### src/rtl/cnt_snapshot_tx.sv
// cnt_snapshot_tx: latches the live event count and streams it MSB-first as bytes; SNAP_HEADER_EN adds an 0xA5 header byte
module cnt_snapshot_tx #(
  parameter int CNT_W = 64
) (
  input  logic             clk,
  input  logic             rst,
  input  logic [CNT_W-1:0] cnt_in,
  input  logic             snap,
  output logic             busy,
  output logic [7:0]       tx_data,
  output logic             tx_valid,
  input  logic             tx_ready,
  output logic             done,
  output logic             overrun
);
  localparam int NBYTES = CNT_W / 8;
  localparam int IW = (NBYTES > 1) ? $clog2(NBYTES) : 1;
  localparam logic [IW-1:0] LAST = IW'(NBYTES - 1);
`ifdef SNAP_HEADER_EN
  typedef enum logic [1:0] {IDLE, SEND, HDR} state_t;
  localparam state_t FIRST = HDR;
`else
  typedef enum logic [1:0] {IDLE, SEND} state_t;
  localparam state_t FIRST = SEND;
`endif
  state_t st, nxt;
  logic [CNT_W-1:0] shadow;
  logic [IW-1:0] idx;
  logic done_q, ovr_q;
  logic hs, accept, last_hs;
  assign hs = tx_valid & tx_ready;
  assign accept = (st == IDLE) & snap;
  assign last_hs = (st == SEND) & hs & (idx == '0);
  assign tx_valid = st != IDLE;
  assign busy = tx_valid;
  assign done = done_q;
  assign overrun = ovr_q;
`ifdef SNAP_HEADER_EN
  assign tx_data = (st == HDR) ? 8'hA5 : (st == SEND) ? shadow[{idx, 3'b000} +: 8] : 8'h00;
`else
  assign tx_data = (st == SEND) ? shadow[{idx, 3'b000} +: 8] : 8'h00;
`endif
  // state register
  always_ff @(posedge clk or negedge rst)
    if (!rst) st <= IDLE;
    else st <= nxt;
  // next state: accept in IDLE, leave SEND after the final byte handshake
  always_comb begin
    nxt = st;
    if (st == IDLE) nxt = snap ? FIRST : IDLE;
`ifdef SNAP_HEADER_EN
    else if (st == HDR) nxt = hs ? SEND : HDR;
`endif
    else nxt = last_hs ? IDLE : SEND;
  end
  // shadow capture, byte index walk, done pulse and sticky overrun
  always_ff @(posedge clk or negedge rst)
    if (!rst) begin
      shadow <= '0;
      idx <= '0;
      done_q <= 1'b0;
      ovr_q <= 1'b0;
    end else begin
      shadow <= accept ? cnt_in : shadow;
      idx <= accept ? LAST : ((st == SEND) && hs && (idx != '0)) ? idx - 1'b1 : idx;
      done_q <= last_hs;
      ovr_q <= ovr_q | (snap & (st != IDLE));
    end
endmodule

### config.mk
export PLATFORM = ihp-sg13g2
export DESIGN_NAME = cnt_snapshot_tx
export DESIGN_NICKNAME = d
export VERILOG_FILES = /design/src/rtl/cnt_snapshot_tx.sv
export SDC_FILE = /design/constraint.sdc
export NUM_CORES = 1
export LEC_CHECK = 0
export ABC_AREA = 1
export ABC_CLOCK_PERIOD_IN_PS = 800
export BUFFER_PORTS_ARGS = -buffer_cell sg13g2_buf_1
export CORE_ASPECT_RATIO = 0.8
export CORE_MARGIN = 25
export CORE_UTILIZATION = 50
export DETAILED_ROUTE_END_ITERATION = 6
export HOLD_SLACK_MARGIN = 0.05
export PLACE_DENSITY = 0.78
export SETUP_SLACK_MARGIN = 0.3
export SLEW_MARGIN = 10
export SYNTH_ARGS = -nofsm -noshare
export SYNTH_HDL_FRONTEND = slang
export SYNTH_SLANG_ARGS = --single-unit
### constraint.sdc
create_clock -name clk -period 0.8 [get_ports clk]
set_input_delay 0.08 -clock clk [delete_from_list [all_inputs] [get_ports clk]]
set_output_delay 0.08 -clock clk [all_outputs]
set_load 0.01 [all_outputs]
### Yosys cells after proc, flatten, opt, wreduce, memory -nomap -nowiden

Cells that the tools add are included.

| storage, ports and cells | value |
|---|---|
| register bits after elaboration | 71 |
| word-level logic and storage cells | 27 |

| cells by class | value |
|---|---|
| add/subtract/negate cells | 1 |
| equal/unequal tests | 1 |
| shifts and indexed selects | 1 |
| muxes and demuxes | 6 |
| bitwise gates (word level) | 6 |
| reductions and logical operators | 7 |

Operators by type and width:

| cell | count |
|---|---|
| variable part select 64 x 7 -> 8 bit | 1 |
| two-way mux 8 bit | 1 |
| two-way mux 3 bit | 2 |
| bitwise AND 1 bit | 5 |
| nonzero test 2 bit | 2 |
| logical NOT 3 bit | 1 |
| nonzero test 3 bit | 1 |
| subtractor 3 x 1 -> 3 bit (second input constant) | 1 |
| equality test 2 x 1 -> 1 bit (second input constant) | 1 |
| logical AND 1 bit | 2 |
| logical NOT 2 bit | 1 |
| two-way mux 1 bit | 2 |
| two-way mux 2 bit | 1 |
| OR 1 bit | 1 |

### Depth between registers and ports, before layout

Gate-level depths: netlist of the first run.

| logic depth | value |
|---|---|
| depth after elaboration | 6 |
| mapped depth | 8 |
| depth with buffers taken out | 6 |

### Least setup slack after synthesis of the first run

Ideal clock, no wire load.

| timing | value |
|---|---|
| kind | flip-flop to flip-flop |
| start point | register st[0] |
| end point | register shadow[16] |
| setup time | 122 ps |
| arrival | 627 ps |
| data required time | 678 ps |
| setup slack | 52 ps |
| stages on the path, launching flop included | 6 |
| period minus slack after synthesis | 748 ps |
| path through | dfrbpq_1 -> inv_2 -> nand2_2 -> buf_8 -> buf_8 -> mux2_1 |

| between the ends | value |
|---|---|
| longest elaborated chain between the ends | 2 |

Ends and longest elaborated chain:

| what | RTL line | text |
|---|---|---|
| start, declared | 26 | `state_t st, nxt;` |
| start signal, assigned | 46 | `else st <= nxt;` |
| logical NOT 2 bit | 32 | `assign accept = (st == IDLE) & snap;` |
| bitwise AND 1 bit | 32 |  |
| end signal, assigned | 64 | `shadow <= accept ? cnt_in : shadow;` |
| end, declared | 27 | `logic [CNT_W-1:0] shadow;` |

Every way passes these cells.
A chain may end at the register's enable or synchronous reset.

### Final worst setup path of the first run

| timing | value |
|---|---|
| start point | register idx[2] |
| end point | output tx_data[3] |

| between the ends | value |
|---|---|
| longest elaborated chain between the ends | 2 |

Ends and longest elaborated chain:

| what | RTL line | text |
|---|---|---|
| start, declared | 28 | `logic [IW-1:0] idx;` |
| start signal, assigned | 65 | `idx <= accept ? LAST : ((st == SEND) && hs && (idx != '0)) ? idx - 1'b1 : idx;` |
| variable part select 64 x 7 -> 8 bit | 41 | `assign tx_data = (st == SEND) ? shadow[{idx, 3'b000} +: 8] : 8'h00;` |
| two-way mux 8 bit | 41 |  |
| end, declared | 10 | `output logic [7:0] tx_data,` |

Every way passes these cells.

==> results of run 1 <==
state kept, by name (all words and copies together) (netlist names):
name     count
st           1
idx          3
overrun      1
done         1
shadow      64
worst max path at each step:
stage / start / endpoint / slack (ns) / cells past startpoint
global placement: idx[2]$_DFFE_PN0P_ / tx_data[4] / -0.13 / 9
CTS: idx[2]$_DFFE_PN0P_ / tx_data[5] / -0.47 / 9
finish: idx[2]$_DFFE_PN0P_ / tx_data[3] / -0.53 / 8
global route: idx[2]$_DFFE_PN0P_ / tx_data[3] / -0.58 / 8
floorplan: st[0]$_DFF_PN0_ / shadow[16]$_DFFE_PN0P_ / 0.09 / 5
detailed placement: idx[2]$_DFFE_PN0P_ / tx_data[2] / -0.18 / 9
critical path, stage by stage, from the launching register on:
cell and delay (ns):
dfrbpq_2 0.20, buf_8 0.10, buf_1 0.09, nand2_1 0.07, nand3_1 0.17, nand3_1 0.07
nand2_1 0.08, nor2b_2 0.05, buf_2 0.09
area by class of cell:
type | instances | share of cell area [%]
Sequential cell | 70 | 34.0
Clock buffer | 22 | 4.24
Clock inverter | 10 | 0.539
Inverter | 31 | 2.07
Multi-Input combinational cell | 239 | 26.6
Timing Repair Buffer | 220 | 32.5
layer usage:
| metal | vias up | wire [um] |
|---|---|---|
| Metal1 | 1680 | - |
| Metal2 | 1483 | 8850 |
| Metal3 | 78 | 7010 |
| Metal4 | 0 | 456 |
| Metal5 | - | 0 |
report_power, final:
group	internal [uW]	switching [uW]	total, uW
logic	4340	3110	7450
registers	6930	538	7460
clock network	1610	1050	2670
metrics by stage:
stage | setup TNS (ns) | setup slack, ns | util [%] | cells | instance area [um^2]
after CTS | -6.29 | -0.466 | 78.7 | 588 | 9920
after floorplan | 0 | 0.0893 | - | 363 | 6700
after detailed placement | -1.20 | -0.185 | 59.8 | 477 | 7530
final | -11.65 | -0.529 | 80.1 | 592 | 10100
after global routing | -15.83 | -0.578 | 80.1 | 592 | 10100
after global placement | -0.956 | -0.131 | 59.8 | 477 | 7530
cell usage after synthesis, types with 4 or more instances:
cell      count
nand2b_2      8
nor2_1       28
nor2b_2       6
a21oi_1      25
mux2_1       40
buf_8        12
dfrbpq_1     70
nand3_1      43
buf_16        4
nor2_2        6
nand2_1      45
nor2b_1      10
inv_1        27
nand2b_1     24
buf_2         5
cell families (layout without fill, tap and decap cells):
group	count (synthesis)	count (layout)	synth area share, %
mux	40	40	10.9
compound gates	27	27	3.74
flops	70	70	51.6
buf+inv	54	283	11.1
simple gates	172	172	22.7
repair_timing:
item                                    CTS  global route
resized for setup                        93            19
endpoints found under the setup margin   82            82
endpoints found under the hold margin    68             1
setup buffers                            14             4
pin swaps                                15             7
==> flow_summary_export.csv, run 1 <==
group,metric,value,unit
cts,cts_sinks,70,
die,rows,26,
grt,gr-total-overflow,0,
sta,slew_headroom,90.8,%
grt,use_metal3,12.8,%
worst_setup_path,cp_max_fo,6,
logic_synthesis,synth_top_area_cell,"dfrbpq_1",
grt,grt_max_degree,17,
worst_setup_path,reg2reg_slack,-0.16,ns
place,place.gp.congestion,0.529,
drt,drt_pass1_iterations,4,
worst_hold_path,min_to,"done$_DFF_PN0_",
power_and_ir_drop,p_leak,0.278,uW
die,core,12600,um^2
sta,fin_crit_sh,166,%
logic_synthesis,yosys_warnings,1,
sta,report.final.slew_viol_count,0,
sta,finalSetupViolations,77,
worst_setup_path,cp_data_arrival_time,1.25,ns
finish,drive_above_1_share,27.4,%
logic_synthesis,yosys-top-cells-area,"dfrbpq_1 52%, mux2_1 11%, nand3_1 5.9%",
drt,final_antenna_net_count,0,
finish,n_fill_cell,431,
place,portBuffers,79,
power_and_ir_drop,ir_drop,12.6,mV
sta,rsz0062_at_grt,"yes",
drt,wire_per_inst,27.6,um
cts,clock_latency,0.34,ns
power_and_ir_drop,p_per_area,1740,nW/um^2
die,dieWidth,179,um
sta,hold_violations,0,
drt,vias,3241,
worst_setup_path,rr_endpoint,"shadow[42]$_DFFE_PN0P_",
finish,layout_commonest_cell,"buf_1",
sta,fin_ws,-0.529,ns
finish,multi_input_area,2690,um^2
logic_synthesis,synth_cell_types,23,
cts,cts_max_level,4,
finish,diodes,0,
logic_synthesis,ys.flop_type,"dfrbpq_1",
cts,ctsHoldBuffers,65,
logic_synthesis,synth_top_area_share,51.6,%
cts,clk_pin_slew,0.03,ns
grt,antenna_found_initial,0,
worst_setup_path,critPathCaptureType,"output port",
worst_setup_path,path_class,"reg -> out",
cts,cts_buffer_depth,2,
sta,max_freq,752,MHz
outcome,outcome,"complete, but fails checks",
grt,grt_pass1_vias,3374,
die,die_y,153,um
job,cap_violations,0,
worst_hold_path,whs_path_depth,5,
grt,grt_use_metal4,0.0650,%
logic_synthesis,ys_seq_area_share,51.6,%
worst_setup_path,r2r_cells,9,
place,hpwl,11000,um
grt,grt.total_usage,8.21,%
worst_setup_path,crit_path_start_kind,"flop",
cts,cts_tree,"built",
sta,period_needed,1.33,ns
logic_synthesis,ys_seq_elements,70,
drt,drc,0,
sta,worst_slew_pin_slew,0.230,ns
logic_synthesis,synth_fp_nets,431,
worst_setup_path,cp.required,0.72,ns
sta,drv_fanout,1,
drt,wl,16300,um
cts,cts_made_buffers,17,
finish,layout.area.seq,3440,um^2
grt,grt_pass1_wl,24600,um
drt,drt_iter0_drc,223,
logic_synthesis,postSynthCellCount,363,
logic_synthesis,syn_avg_cell_area,18.3,um^2
sta,finClkSkew,0.00426,ns
power_and_ir_drop,power.total,17600,uW
logic_synthesis,synth_area,6650,um^2
worst_hold_path,hold_path_class,"in -> reg",
die,num_io_pins,80,
finish,fin_nets,647,
die,tap_cells,0,
finish,final_cell_mix,"96 x buf_1, 66 x dfrbpq_1, 65 x dlygate4sd3_1, 43 x nand3_1, 40 x mux2_1",
cts,cts-root-buf,"buf_4",
worst_setup_path,r2r-start,"st[0]$_DFF_PN0_",
finish,area_growth,51.8,%
worst_hold_path,hold_start,"tx_ready",
die,dieArea,27400,um^2
grt,grt_most_used_layer,"Metal2",
drt,vias_per_cell,5.47,
sta,holdWs,0.00436,ns
grt,use_metal2,20.8,%
outcome,violations,"fanout limit, setup timing",
die,initial_core_util,52.8,%
No activity file was read; power rests on OpenSTA's default activity.
==> inputs of run 2 (changes only) <==
--- a/config.mk
+++ b/config.mk
@@ -5,12 +5,11 @@
 export SDC_FILE = /design/constraint.sdc
 export NUM_CORES = 1
 export LEC_CHECK = 0
-export ABC_AREA = 1
 export ABC_CLOCK_PERIOD_IN_PS = 800
 export BUFFER_PORTS_ARGS = -buffer_cell sg13g2_buf_1
 export CORE_ASPECT_RATIO = 0.8
 export CORE_MARGIN = 25
-export CORE_UTILIZATION = 50
+export CORE_UTILIZATION = 49
 export DETAILED_ROUTE_END_ITERATION = 6
 export HOLD_SLACK_MARGIN = 0.05
 export PLACE_DENSITY = 0.78
==> run 2 against run 1 <==
Against the previous run:
- the run still ends with fanout limit, setup timing unresolved
- synthesized cell count is 39% lower
- clock-buffer cell count stayed put
- area after synthesis is 9.7% lower
- critical path type unchanged
- core utilization is 3.5 points lower
- clock skew hardly changed
- clock power is 1% lower
- flip-flop and latch count stayed put
- worst hold slack better by 0.036 ns
- critical endpoint is now tx_data[5]
==> flow_summary_export.csv, run 2 <==
group,metric,value,unit
sta,worst_slew_pin_slew,0.197,ns
sta,period_needed,1.33,ns
logic_synthesis,synth_comb_area_leader,"multiplexers",
grt,grt_pass1_vias,2805,
outcome,outcome,"complete, but fails checks",
sta,max_freq,751,MHz
logic_synthesis,yosys-top-cells-area,"dfrbpq_1 57%, mux2_1 27%, buf_16 3.0%",
worst_setup_path,cp_max_fo,6,
worst_setup_path,path_class,"reg -> out",
worst_setup_path,rr_endpoint,"idx[1]$_DFFE_PN0P_",
sta,finalSetupViolations,74,
grt,gr-total-overflow,0,
worst_hold_path,hold_path_class,"in -> reg",
power_and_ir_drop,p_per_area,1850,nW/um^2
logic_synthesis,ys.flop_type,"dfrbpq_1",
logic_synthesis,syn_avg_cell_area,27.1,um^2
worst_setup_path,cp.required,0.72,ns
logic_synthesis,synth_area,6010,um^2
finish,final_cell_mix,"94 x buf_1, 88 x mux2_1, 66 x dfrbpq_1, 65 x dlygate4sd3_1, 34 x buf_8",
sta,rsz0062_at_grt,"yes",
logic_synthesis,ys_seq_elements,70,
logic_synthesis,ys_seq_area_share,57.1,%
worst_setup_path,path_cells,"buf_4, buf_8, mux4_1, nand2_1, a21oi_2, buf_8",
worst_setup_path,path_common_cell,"buf_8",
finish,drive_above_1_share,20.0,%
outcome,violations,"fanout limit, setup timing",
finish,layout_commonest_cell,"buf_1",
drt,drt_iter0_drc,136,
worst_setup_path,path_delay_family,"buffers and inverters",
drt,drt_pass1_iterations,4,
die,num_io_pins,80,
cts,cts_max_level,4,
power_and_ir_drop,ir_drop,31.2,mV
grt,grt_pass1_wl,19900,um
drt,final_antenna_net_count,0,
logic_synthesis,synth_cell_types,21,
die,dieWidth,174,um
grt,antenna_found_initial,0,
sta,drv_fanout,1,
sta,tns,-4.79,ns
cts,cts_buffer_depth,2,
power_and_ir_drop,p_leak,0.276,uW
die,die_y,149,um
drt,wl,13700,um
cts,clk_pin_slew,0.04,ns
logic_synthesis,synth.most_common_cell,"mux2_1",
sta,report.final.slew_viol_count,0,
logic_synthesis,yosys-mux-area-fraction,29.4,%
worst_setup_path,critPathCaptureType,"output port",
cts,cts_made_buffers,17,
worst_setup_path,reg2reg_slack,-0.13,ns
cts,cts_sinks,70,
finish,design_area,8900,um^2
worst_setup_path,critPathSlowestCell,"dfrbpq_2",
worst_setup_path,crit_buf_inv,3,
cts,ctsHoldBuffers,65,
worst_setup_path,max_stage_delay,0.24,ns
die,rows,25,
worst_setup_path,r2r-start,"idx[0]$_DFFE_PN0P_",
sta,slew_headroom,92.1,%
logic_synthesis,synth_compound_area_share,4.04,%
worst_setup_path,endpoint,"tx_data[5]",
place,portBuffers,79,
sta,fin_crit_sh,166,%
finish,largest_reg_flops,64,
place,hpwl,9450,um
die,initial_core_util,51.7,%
grt,grt.total_usage,7.00,%
job,cap_violations,0,
place,placed_area,6890,um^2
cts,clock_latency,0.34,ns
sta,finClkSkew,0.00462,ns
logic_synthesis,yosys_warnings,1,
die,dieArea,25900,um^2
finish,top_register,"shadow",
finish,stdcell_count,441,
drt,vias_per_cell,5.56,
grt,grt_max_degree,17,
place,place.gp.congestion,0.513,
worst_setup_path,critPathLaunch,"idx[0]$_DFFE_PN0P_",
logic_synthesis,yosys.area_share.simple,2.75,%
sta,fin_ws,-0.532,ns
finish,fin_nets,496,
logic_synthesis,postSynthCellCount,222,
drt,wire_per_inst,31.1,um
cts,cts-root-buf,"buf_4",
logic_synthesis,synth-xor-area-share,0,%
finish,top_regs,"shadow (64), idx (3)",
drt,drc,0,
worst_setup_path,worst-path-stages,6,
cts,cts_tree,"built",
place,place_inst,331,
worst_setup_path,r2r_cells,5,
logic_synthesis,synth_fp_nets,290,
drt,vias,2453,
sta,hold_violations,0,
logic_synthesis,synth_top_area_share,57.1,%
logic_synthesis,synth_common_cells,"89 x mux2_1, 70 x dfrbpq_1, 12 x a22oi_1, 10 x a21oi_1, 7 x buf_8",
finish,area_growth,48.1,%
finish,diodes,0,
die,tap_cells,0,
worst_setup_path,cp_data_arrival_time,1.25,ns
logic_synthesis,synth_top_area_cell,"dfrbpq_1",
die,core,11600,um^2
place,dp_slack,-0.148,ns
worst_setup_path,crit_path_start_kind,"flop",
run 2: cell count changes in the layout (fill, tap and decap cells not counted), moves of 12 or more:
cell | before | now
nand2b_1 | 24 | 2
a22oi_1 | 0 | 12
nor2_2 | 30 | 3
inv_1 | 36 | 12
nand3_1 | 43 | 0
mux2_1 | 40 | 88
nand2_1 | 38 | 3
run 2: routing by layer:
metal	global-route usage, %	up-vias	wire [um]
Metal1	-	1300	-
Metal2	17.3	1116	7530
Metal3	11.4	37	5950
Metal4	0.0700	0	233
Metal5	0	-	0
run 2: cells by family after synthesis:
group,after synthesis
buf+inv,17
flops,70
compound gates,24
simple gates,18
mux,93
run 2: timing repair:
action                     CTS  global route
setup buffers                5             8
resized for setup           10            29
setup endpoints to repair   81            81
pin swaps                    2             6
hold endpoints to repair    69             3
run 2: worst min-delay path by stage:
stage	from	end	slack, ns	cells past startpoint
after global routing	tx_ready	idx[2]$_DFFE_PN0P_	0.04	4
after detailed placement	cnt_in[63]	shadow[63]$_DFFE_PN0P_	0.27	2
after global placement	cnt_in[53]	shadow[53]$_DFFE_PN0P_	0.27	2
after floorplan	rst	done$_DFF_PN0_	0.18	0
after CTS	tx_ready	done$_DFF_PN0_	0.03	4
final	tx_ready	idx[2]$_DFFE_PN0P_	0.04	4
run 2: power by group:
part	total, uW	switching, uW	internal, uW
combinational	5990	2110	3880
sequential	7870	748	7120
clock	2630	1010	1620
total	16500	3870	12600
run 2: final cells by class:
type	instances	area, um^2
sequential	70	3440
timing repair buffer	202	2720
fill	403	2720
multi-input combinational	135	2250
clock buffer	22	428
clock inverter	10	54.4
inverter	2	10.9
run 2: worst register-to-register path, stage by stage (launching register included):
cell and delay [ns]:
dfrbpq_2 0.23, buf_1 0.10, buf_8 0.08, nand3b_1 0.16, mux2_1 0.16, or2_1 0.10
run 2: stage by stage:
stage	util (%)	hold WS (ns)	total power, uW
final	76.6	0.0401	16500
after global routing	76.6	0.0355	17200
after CTS	73.2	0.0292	15700
after detailed placement	59.4	0.269	12800
after global placement	59.4	0.267	12700
after floorplan	-	0.177	11400
